<file path="config.mk">
export PLATFORM = ihp-sg13g2
export DESIGN_NAME = fpu_result_fifo
export DESIGN_NICKNAME = d
export VERILOG_FILES = /design/src/rtl/fpu_result_fifo.sv
export SDC_FILE = /design/constraint.sdc
export NUM_CORES = 1
export LEC_CHECK = 0
export ABC_AREA = 1
export BUFFER_PORTS_ARGS = -buffer_cell sg13g2_buf_2
export CAP_MARGIN = 30
export CELL_PAD_IN_SITES_DETAIL_PLACEMENT = 1
export CELL_PAD_IN_SITES_GLOBAL_PLACEMENT = 1
export CORE_ASPECT_RATIO = 0.8
export CORE_UTILIZATION = 30
export CTS_CLUSTER_SIZE = 8
export DETAILED_ROUTE_END_ITERATION = 8
export PLACE_DENSITY = 0.67
export SLEW_MARGIN = 20
export SYNTH_ARGS = -nofsm -noshare
export SYNTH_HDL_FRONTEND = slang
export SYNTH_SLANG_ARGS = --single-unit
export TNS_END_PERCENT = 50
</file>
<file path="constraint.sdc">
create_clock -name Clock -period 3 [get_ports Clock]
set_clock_uncertainty 0.15 [all_clocks]
set_input_delay 0.15 -clock Clock [delete_from_list [all_inputs] [get_ports Clock]]
set_output_delay 0.15 -clock Clock [all_outputs]
set_load 0.01 [all_outputs]
</file>
<file path="src/rtl/fpu_result_fifo.sv">
// First-word-fall-through result FIFO behind the FPU stage: buffers each result
// with its op tag and IEEE-754 class flags, and flags any result dropped while full.
`timescale 1ns/1ps
module fpu_result_fifo #(
  parameter int DEPTH = 4,
  parameter int CNT_W = 3
) (
  input  logic             Clock,
  input  logic             Reset,
  input  logic [31:0]      In_Data,
  input  logic             In_Data_Valid,
  input  logic             In_Op,
  input  logic             Out_Ready,
  input  logic             Clr_Ovf,
  output logic [31:0]      Data_Out,
  output logic             Out_Op,
  output logic [2:0]       Out_Flags,
  output logic             Out_Data_Valid,
  output logic [CNT_W-1:0] Count,
  output logic             Full,
  output logic             Overflow
);

  localparam int PTR_W = (DEPTH > 1) ? $clog2(DEPTH) : 1;

  // {nan, inf, zero}; sign is irrelevant to the class, so only exponent and mantissa come in
  function automatic logic [2:0] classify(input logic [30:0] mag);
    logic [7:0]  e;
    logic [22:0] m;
    logic        nan, inf, zero;
    e    = mag[30:23];
    m    = mag[22:0];
    nan  = (e == 8'hFF) && (m != 23'd0);
    inf  = (e == 8'hFF) && (m == 23'd0);
    zero = (e == 8'd0)  && (m == 23'd0);
    return {nan, inf, zero};
  endfunction

  logic [31:0]      data_mem [DEPTH];
  logic             op_mem   [DEPTH];
  logic [2:0]       flag_mem [DEPTH];

  logic [PTR_W-1:0] wr_ptr, rd_ptr;
  logic [CNT_W-1:0] count_q;
  logic             ovf_q;

  logic             pop, push, drop, wr_en;
  logic [2:0]       in_flags_p0;

  assign Full           = (count_q == CNT_W'(DEPTH));
  assign Out_Data_Valid = (count_q != '0);
  assign Count          = count_q;
  assign Overflow       = ovf_q;

  assign pop         = Out_Data_Valid && Out_Ready;
  assign push        = In_Data_Valid && (!Full || pop);
  assign drop        = In_Data_Valid && Full && !pop;
  assign wr_en       = push && !Reset;
  assign in_flags_p0 = classify(In_Data[30:0]);

  // Head entry falls through straight from storage; contents are meaningless when empty
  assign Data_Out  = data_mem[rd_ptr];
  assign Out_Op    = op_mem[rd_ptr];
  assign Out_Flags = flag_mem[rd_ptr];

  // Storage carries data only and is never reset
  always_ff @(posedge Clock) begin
    if (wr_en) begin
      data_mem[wr_ptr] <= In_Data;
      op_mem[wr_ptr]   <= In_Op;
      flag_mem[wr_ptr] <= in_flags_p0;
    end
  end

  // Pointers wrap naturally because DEPTH is a power of two
  always_ff @(posedge Clock or posedge Reset) begin
    if (Reset) begin
      wr_ptr  <= '0;
      rd_ptr  <= '0;
      count_q <= '0;
      ovf_q   <= 1'b0;
    end else begin
      if (push) wr_ptr <= wr_ptr + PTR_W'(1);
      if (pop)  rd_ptr <= rd_ptr + PTR_W'(1);
      if (push && !pop)      count_q <= count_q + CNT_W'(1);
      else if (pop && !push) count_q <= count_q - CNT_W'(1);
      // A fresh drop outranks a clear in the same cycle
      if (drop)         ovf_q <= 1'b1;
      else if (Clr_Ovf) ovf_q <= 1'b0;
    end
  end

endmodule
</file>
Yosys cells after proc, flatten, opt, wreduce, memory -nomap -nowiden
Memory sizes are Yosys's and may differ from the RTL's.
Index checks and enable logic that the tools add are counted.
- input bits: 38
- word-level logic and storage cells: 40
- output and inout bits: 42
- bits in registers: 8
- ROM bits: 0
- memories kept: 3
- bits in latches: 0
- RAM bits: 144
- shift operators: 0
- add/sub/neg operators: 4
- reductions and logical operators: 21
- multiplexer cells: 6
- magnitude comparators: 0
- divide/modulo/power cells: 0
- eq/ne operators: 2
- bitwise logic cells: 0
- $mul: 0
- memories (name ; depth ; width ; read ports ; clocked after Yosys merged registers in ; write ports ; line ; RTL):
    data_mem ; 4 ; 32 ; 1 ; 0 ; 1 ; 39 ; logic [31:0] data_mem [DEPTH];
    flag_mem ; 4 ; 3 ; 1 ; 0 ; 1 ; 41 ; logic [2:0] flag_mem [DEPTH];
    op_mem ; 4 ; 1 ; 1 ; 0 ; 1 ; 40 ; logic op_mem [DEPTH];
- operators with widths (operator ; number):
    23-bit zero test ; 1
    23-bit nonzero test ; 1
    1-bit logical AND ; 10
    8-bit == test, second input constant ; 1
    8-bit zero test ; 1
    3-bit two-way mux ; 2
    2-bit by 1-bit adder with 2-bit output, second input constant ; 2
    1-bit zero test ; 4
    1-bit two-way mux ; 4
    2-bit nonzero test ; 2
    3-bit by 1-bit adder with 3-bit output, second input constant ; 1
    3-bit == test, second input constant ; 1
    3-bit nonzero test ; 1
    3-bit by 1-bit subtractor with 3-bit output, second input constant ; 1
    1-bit logical OR ; 1

Logic depth before layout (Yosys ltp)
Gate-level depths: netlist of run 1.
- depth after elaboration: 8
- mapped depth: 8
- depth with buffers taken out: 7

Worst setup path before layout of run 1
OpenSTA, ideal clock, no wires.
- kind: register -> register
- start point: register count_q[0] (netlist: Count[0])
- end point: memory data_mem[0][23]
- data required time: 2722 ps
- clock period less this slack: 1164 ps
- slack: 1836 ps
- setup time: 128 ps
- arrival: 886 ps
- cell stages (with the launch flop): 9
- buffers on the path: 2
- path through: dfrbpq_1 nor2_2 nand3_1 nand3_1 nor2_1 buf_4 buf_2 nand2_1 o21ai_1
- longest elaborated chain between the ends: 7
- elaborated cells between the ends (all ways): 9
- classes of those cells: eq/ne (1); mux (2); reduce/logical (6)
- RTL lines (item ; line ; RTL):
    from (decl) ; 44 ; logic [CNT_W-1:0] count_q;
    from (signal assigned) ; 85 ; if (push && !pop) count_q <= count_q + CNT_W'(1);
    from (signal assigned) ; 86 ; else if (pop && !push) count_q <= count_q - CNT_W'(1);
    3-bit == test / 3-bit nonzero test (equally long branches) ; 50, 51 ;
    1-bit zero test / 1-bit logical AND (equally long branches) ; 56, 55 ;
    1-bit logical OR * ; 56 ; assign push = In_Data_Valid && (!Full || pop);
    1-bit logical AND * ; 56 ;
    1-bit logical AND * ; 58 ; assign wr_en = push && !Reset;
    1-bit two-way mux * ; 68 ; if (wr_en) begin
    1-bit two-way mux (not written as such) * ; 69 ; data_mem[wr_ptr] <= In_Data;
    to (decl) ; 39 ;
Every way passes the cells marked *; elsewhere a longest branch is shown, timed or not.

Worst setup path in the final report of run 1
- start point: register rd_ptr[0]
- end point: output Data_Out[13]
- longest elaborated chain between the ends: 1
- RTL lines (item ; line ; RTL):
    from (decl) ; 43 ; logic [PTR_W-1:0] wr_ptr, rd_ptr;
    from (signal assigned) ; 84 ; if (pop) rd_ptr <= rd_ptr + PTR_W'(1);
    memory read 4 x 32 bit ; -- ;
    to (decl) ; 15 ; output logic [31:0] Data_Out,
Every way passes these cells.

==> reports/metrics.csv, run 1 <==
metric;value;unit
status;finished, violations left;
failing checks;max-fanout violations;
DRC viols;0;
Initial Util;30.4;%
P&R area growth vs syn;29.3;%
drt total wl;28.4;mm
Final Wtd Congestion;0.490;
Routed Antenna Nets;0;
share of cells above drive strength 1;11.8;%
R2R cell count;9;
CP endpoint kind;output pin;
Final Cell Area;17000;sq um
DP HPWL;21.6;mm
Layout fillers;3129;
largest net degree at the start of global routing;17;
Worst Setup Start Kind;register;
Syn Inst Count;855;
Reg area;7450;sq um
Tapcells;0;
clk slew on worst S/H paths;30;ps
CTS tree;done;
Die X;269;microns
CTS root buf;buf_8;
slew margin rel.;86.5;%
CTS buffer count;49;
vias per inst;5.22;
H-Tree Depth;5;
first-pass iteration count of the detailed router;4;
VDD IR max;13700;uV
initial antenna violation count;0;
GRT Util Overall;6.46;%
Critical Path AT;1780;ps
RSZ-0062 raised after global routing;false;
Slew @ Worst Pin;339;ps
power density over cell area;514;nW/um^2
Leak;1620;nW
fin crit period;2080;ps
vias in the first global route;6933;
die area;59900;sq um
Util after Layout;39.3;%
synth unique cells;22;
crit path kind;register to output pin;
core area;43300;sq um
Worst R2R Start;Count[0]$_DFFE_PP0P_;
later-pin clock latency in the skew report;370;ps
Critical Path, Cell by Cell;buf_1, buf_1, buf_1, buf_1, a21oi_1, a22oi_1, buf_2;
Final Hold Fails;0;
grt total ovfl;0;
r2r endpoint;data_mem[2][12]$_DFFE_PP_;
WL/cell;23.9;microns
# setup viols final;0;
Yosys top cell area share;56.6;%
DIE HEIGHT;222;microns
Final Instance Count excl. Fillers;1190;
DP Cell Count;1096;
commonest register cell after synthesis;dfrbpq_1;
FMAX;482;MHz
syn_area_per_cell;15.4;sq um
Final Slew Violations;0;
max-fanout violation count;1;
register bit total from synthesis;152;
multi-input logic area;4560;sq um
data required time of the critical path;2700;ps
top-level port count;80;
CP Capture Point;Data_Out[13];
Yosys warning count;1;
DR iter-0 viols;184;
most frequent CP cell;buf_1;
post-synthesis cell area;13200;sq um
most frequent cells after synthesis;nand2_1 (192), dfrbpq_1 (152), a21oi_1 (137);
Crit. Startpoint;rd_ptr[0]$_DFFE_PP0P_;
dominant cells by area after synthesis;dfrbpq_1 (57%), nand2_1 (11%), a21oi_1 (9.4%);
critical path's largest stage delay;240;ps
Seq/Total Area, Yosys;56.6;%
diode count;0;
clk sinks;152;
crit share post-route;69.2;%
post-cts gate resize count;0;
total power;8.75;mW
slowest CP cell;buf_1;
final net count;1222;
total negative slack;0;ps
# rows;49;
CTS Buffer Depth;3;
top-count cell post-synth;nand2_1;
critical path peak fanout;8;
Buffers on Ports;79;
maxcap violations;0;
placed cell areas;14900;sq um
DR vias;6206;
first-pass GRT wire length;45.3;mm
R2R Setup Slk;1070;ps
largest area contributor in the netlist;dfrbpq_1;
Hold WC Path Type;primary input to asynchronous set/reset pin;
==> per-stage QoR <==
step	hold WS [ps]	worst slack, ps
floorplan	99.4	1840
global placement	135	1140
detailed placement	137	1080
CTS	84.3	833
global route	106	712
finish	110	923
==> critical path, delay by kind of cell (launching register included) <==
kind / cells / cell delay (ps)
compound gates: 2 / 200
buf+inv: 5 / 970
flops: 1 / 230
==> cell families (layout without fill, tap and decap cells) <==
logic type	count (synthesis)	count (layout)	share of synthesized area [%]
buf+inv	156	348	8.78
xor+xnor	4	4	0.441
simple gates	294	294	16.6
compound gates	248	248	17.6
other cells	1	144	0.0551
flops	152	152	56.6
==> per-layer routing <==
layer   share of wire, %  GRT usage, %  wire length [microns]  vias up
Metal1                 -             -                      -     3408
Metal4              0.44             0                    126        0
Metal2                52          14.8                  14700     2778
Metal3                48          11.4                  13600       20
Metal5                 0             0                      0        -
==> power breakdown <==
group | total [mW] | switching [mW] | internal [mW]
sequential | 4.31 | 0.328 | 3.98
clock | 2.30 | 0.714 | 1.59
combinational | 2.13 | 1.26 | 0.870
==> how the worst min path moves through the flow <==
| stage | from | end | slack, ps | depth (start not counted) |
|---|---|---|---|---|
| finish | Reset | Count[1]$_DFFE_PP0P_ | 110 | 3 |
| global route | Reset | Count[1]$_DFFE_PP0P_ | 110 | 3 |
| CTS | Reset | flag_mem[3][0]$_DFFE_PP_ | 80 | 6 |
| detailed placement | Overflow$_DFFE_PP0P_ | Overflow$_DFFE_PP0P_ | 140 | 2 |
| global placement | flag_mem[3][1]$_DFFE_PP_ | flag_mem[3][1]$_DFFE_PP_ | 130 | 2 |
| floorplan | In_Data[0] | data_mem[0][0]$_DFFE_PP_ | 100 | 2 |
==> timing repair <==
action / 4_1_cts / 5_1_grt
setup buffers: 0 / 0
hold endpoints to repair: 143 / 0
hold buffers: 37 / 0
==> final cells by class <==
| class | instances | share of cell area, % |
|---|---|---|
| clock inverters | 8 | 0.256 |
| tie cells | 144 | 6.14 |
| multi-input cells | 546 | 26.8 |
| inverters | 102 | 3.34 |
| flip-flops and latches | 152 | 43.7 |
| clock buffers | 49 | 8.83 |
| repair buffers | 189 | 10.9 |
==> flip-flops by register name, indices dropped and copies added, names as in the netlist <==
register / count
wr_ptr: 2
rd_ptr: 2
data_mem: 128
Count: 3
op_mem: 4
flag_mem: 12
Overflow: 1
==> cell usage in the layout, fill, tap and decap left out <==
master,n
nor2b_1,3
dfrbpq_1,152
buf_8,33
a22oi_1,36
nor3_1,4
nand2b_1,1
nand4_1,2
buf_2,84
nand3_1,11
nor2_2,1
inv_1,103
a21o_1,1
o21ai_1,74
tiehi,144
buf_1,68
a21oi_1,137
nand2_1,192
inv_2,7
nor4_1,1
buf_16,16
xnor2_1,4
nor2_1,79
dlygate4sd3_1,37
No activity file was read; power rests on OpenSTA's default activity.
==> run 2: changes to the inputs <==
- PLACE_DENSITY: 0.67 -> 0.7
- clock period: 3 -> 1.9 ns (I/O delays scaled with it)
==> run 2 against run 1 <==
The flow still finishes with violations (max-fanout violations). Hold slack got worse by 73 ps. Critical path depth decreased by 1. Clock power is 58% higher. Via count rose by 0.77%. First-iteration DRC count increased by 48%. Final cell count is 1.2% higher. Highest routed layer is now Metal5.
==> reports/metrics.csv, run 2 (synthesis results as in run 1) <==
metric;value;unit
data required time of the critical path;1650;ps
Top reg by flops;data_mem;
CTS buffer count;49;
Slew @ Worst Pin;451;ps
DP Cell Count;1110;
Worst Path Buf+Inv;4;
CP Capture Point;Data_Out[15];
Final Cell Area;17300;sq um
DRC viols;0;
Tapcells;0;
worst slack at placement;218;ps
WL/cell;24.0;microns
Util after Layout;39.9;%
slowest CP cell;dfrbpq_1;
Largest regs;data_mem (128), flag_mem (12), op_mem (4);
vias in the first global route;6900;
diode count;0;
Worst Setup Start Kind;register;
Final Instance Count excl. Fillers;1204;
Routed Antenna Nets;0;
max reg flops;128;
CP delay by family, top;buffers and inverters;
grt total ovfl;0;
power density over cell area;807;nW/um^2
VDD IR max;13200;uV
clk sinks;152;
Worst R2R Start;Count[0]$_DFFE_PP0P_;
R2R cell count;8;
max-fanout violation count;1;
switching power;3.68;mW
Clk pwr share;26.1;%
core area;43300;sq um
total negative slack;0;ps
share of cells above drive strength 1;13.3;%
Final Slew Violations;0;
DIE HEIGHT;222;microns
R2R Setup Slk;220;ps
H-Tree Depth;5;
RSZ-0062 raised after global routing;false;
Leak;1620;nW
DR iter-0 viols;272;
status;finished, violations left;
initial antenna violation count;0;
Critical Path, Cell by Cell;buf_2, buf_1, buf_2, a21oi_1, a22oi_1, buf_2;
combinational share of power;25.3;%
vias per inst;5.19;
critical path peak fanout;8;
critical path's largest stage delay;250;ps
Initial Util;30.4;%
first-pass GRT wire length;45.7;mm
Hold WC Path Type;primary input to register;
maxcap violations;0;
most frequent CP cell;buf_2;
largest net degree at the start of global routing;17;
first-pass iteration count of the detailed router;4;
Int Power;10.3;mW
DR vias;6254;
failing checks;max-fanout violations;
CTS tree;done;
CTS Buffer Depth;3;
Levels on crit path;6;
Final Hold Fails;0;
r2r endpoint;data_mem[3][2]$_DFFE_PP_;
placed cell areas;15100;sq um
Final Wtd Congestion;0.474;
# setup viols final;0;
slew margin rel.;82.0;%
P&R area growth vs syn;31.1;%
crit share post-route;90.9;%
CP endpoint kind;output pin;
later-pin clock latency in the skew report;370;ps
most frequent cells in the layout;nand2_1 (192), dfrbpq_1 (152), tiehi (144);
crit path kind;register to output pin;
Critical Path AT;1480;ps
top-level port count;80;
PnR worst setup slack;172;ps
most common cell after layout, fill and taps aside;nand2_1;
DP HPWL;21.6;mm
Die X;269;microns
CTS root buf;buf_8;
die area;59900;sq um
# rows;49;
drt total wl;28.9;mm
Sw Share;26.4;%
final net count;1236;
clk slew on worst S/H paths;30;ps
register share of total power;48.7;%
GRT Util Overall;6.54;%
FMAX;579;MHz
Buffers on Ports;79;
fin crit period;1730;ps
Crit. Startpoint;rd_ptr[0]$_DFFE_PP0P_;
run 2: cell types whose count changed in the layout (fill, tap and decap cells not counted):
cell and change:
buf_4 +2, buf_1 -4, buf_2 +10, inv_1 -1, buf_8 +6, inv_2 +1
run 2: final cells by class:
type	instances	area [sq um]
tie	144	1050
sequential	152	7450
clock inverter	8	43.5
clock buffer	49	1500
inverter	102	570
multi-input combinational	546	4560
timing repair buffer	203	2090
fill	3071	26000
run 2: how the worst min path moves through the flow:
stage | start | to | slack, ps | depth (start not counted)
finish | Reset | flag_mem[1][1]$_DFFE_PP_ | 40 | 7
global route | Reset | Overflow$_DFFE_PP0P_ | 50 | 3
CTS | Reset | Count[2]$_DFFE_PP0P_ | 40 | 3
detailed placement | flag_mem[3][2]$_DFFE_PP_ | flag_mem[3][2]$_DFFE_PP_ | 140 | 2
global placement | flag_mem[0][0]$_DFFE_PP_ | flag_mem[0][0]$_DFFE_PP_ | 130 | 2
floorplan | In_Data[0] | data_mem[0][0]$_DFFE_PP_ | 40 | 2
run 2: stage by stage:
| stage | total power, mW | hold slack (ps) |
|---|---|---|
| finish | 13.9 | 37.1 |
| global placement | 10.3 | 133 |
| detailed placement | 10.4 | 139 |
| floorplan | 8.78 | 44.4 |
| global route | 14.8 | 48.4 |
| CTS | 14.1 | 36.2 |
run 2: timing repair:
| action | CTS | global route |
|---|---|---|
| endpoints found under the setup margin | 2 | 14 |
| hold buffers | 37 | 0 |
| endpoints found under the hold margin | 144 | 0 |
| resized for setup | 1 | 5 |
| setup buffers | 0 | 0 |
run 2: worst reg2reg max path: stages, from the launching register on:
cell	delay (ps)
dfrbpq_1	220
nor2_2	90
nand3_1	80
nand3_1	170
nor2_1	410
buf_2	230
buf_1	110
nor2_1	40
a21oi_1	60
run 2: power groups by stage:
stage          combinational, mW  sequential, mW  clock [mW]
6_report                    3.52            6.78        3.63
5_1_grt                     4.06            6.89        3.83
4_1_cts                     3.63            6.80        3.68
3_5_place_dp                3.55            6.82           0
3_3_place_gp                3.45            6.80           0
2_1_floorplan               2.12            6.66           0
run 2: per-layer routing:
layer,share of wire [%],vias up,global-route usage (%),wire length (microns)
Metal1,-,3442,-,-
Metal5,0.048,-,0,14
Metal3,45,49,10.9,12900
Metal2,54,2761,15.8,15600
Metal4,1.0,2,0,290
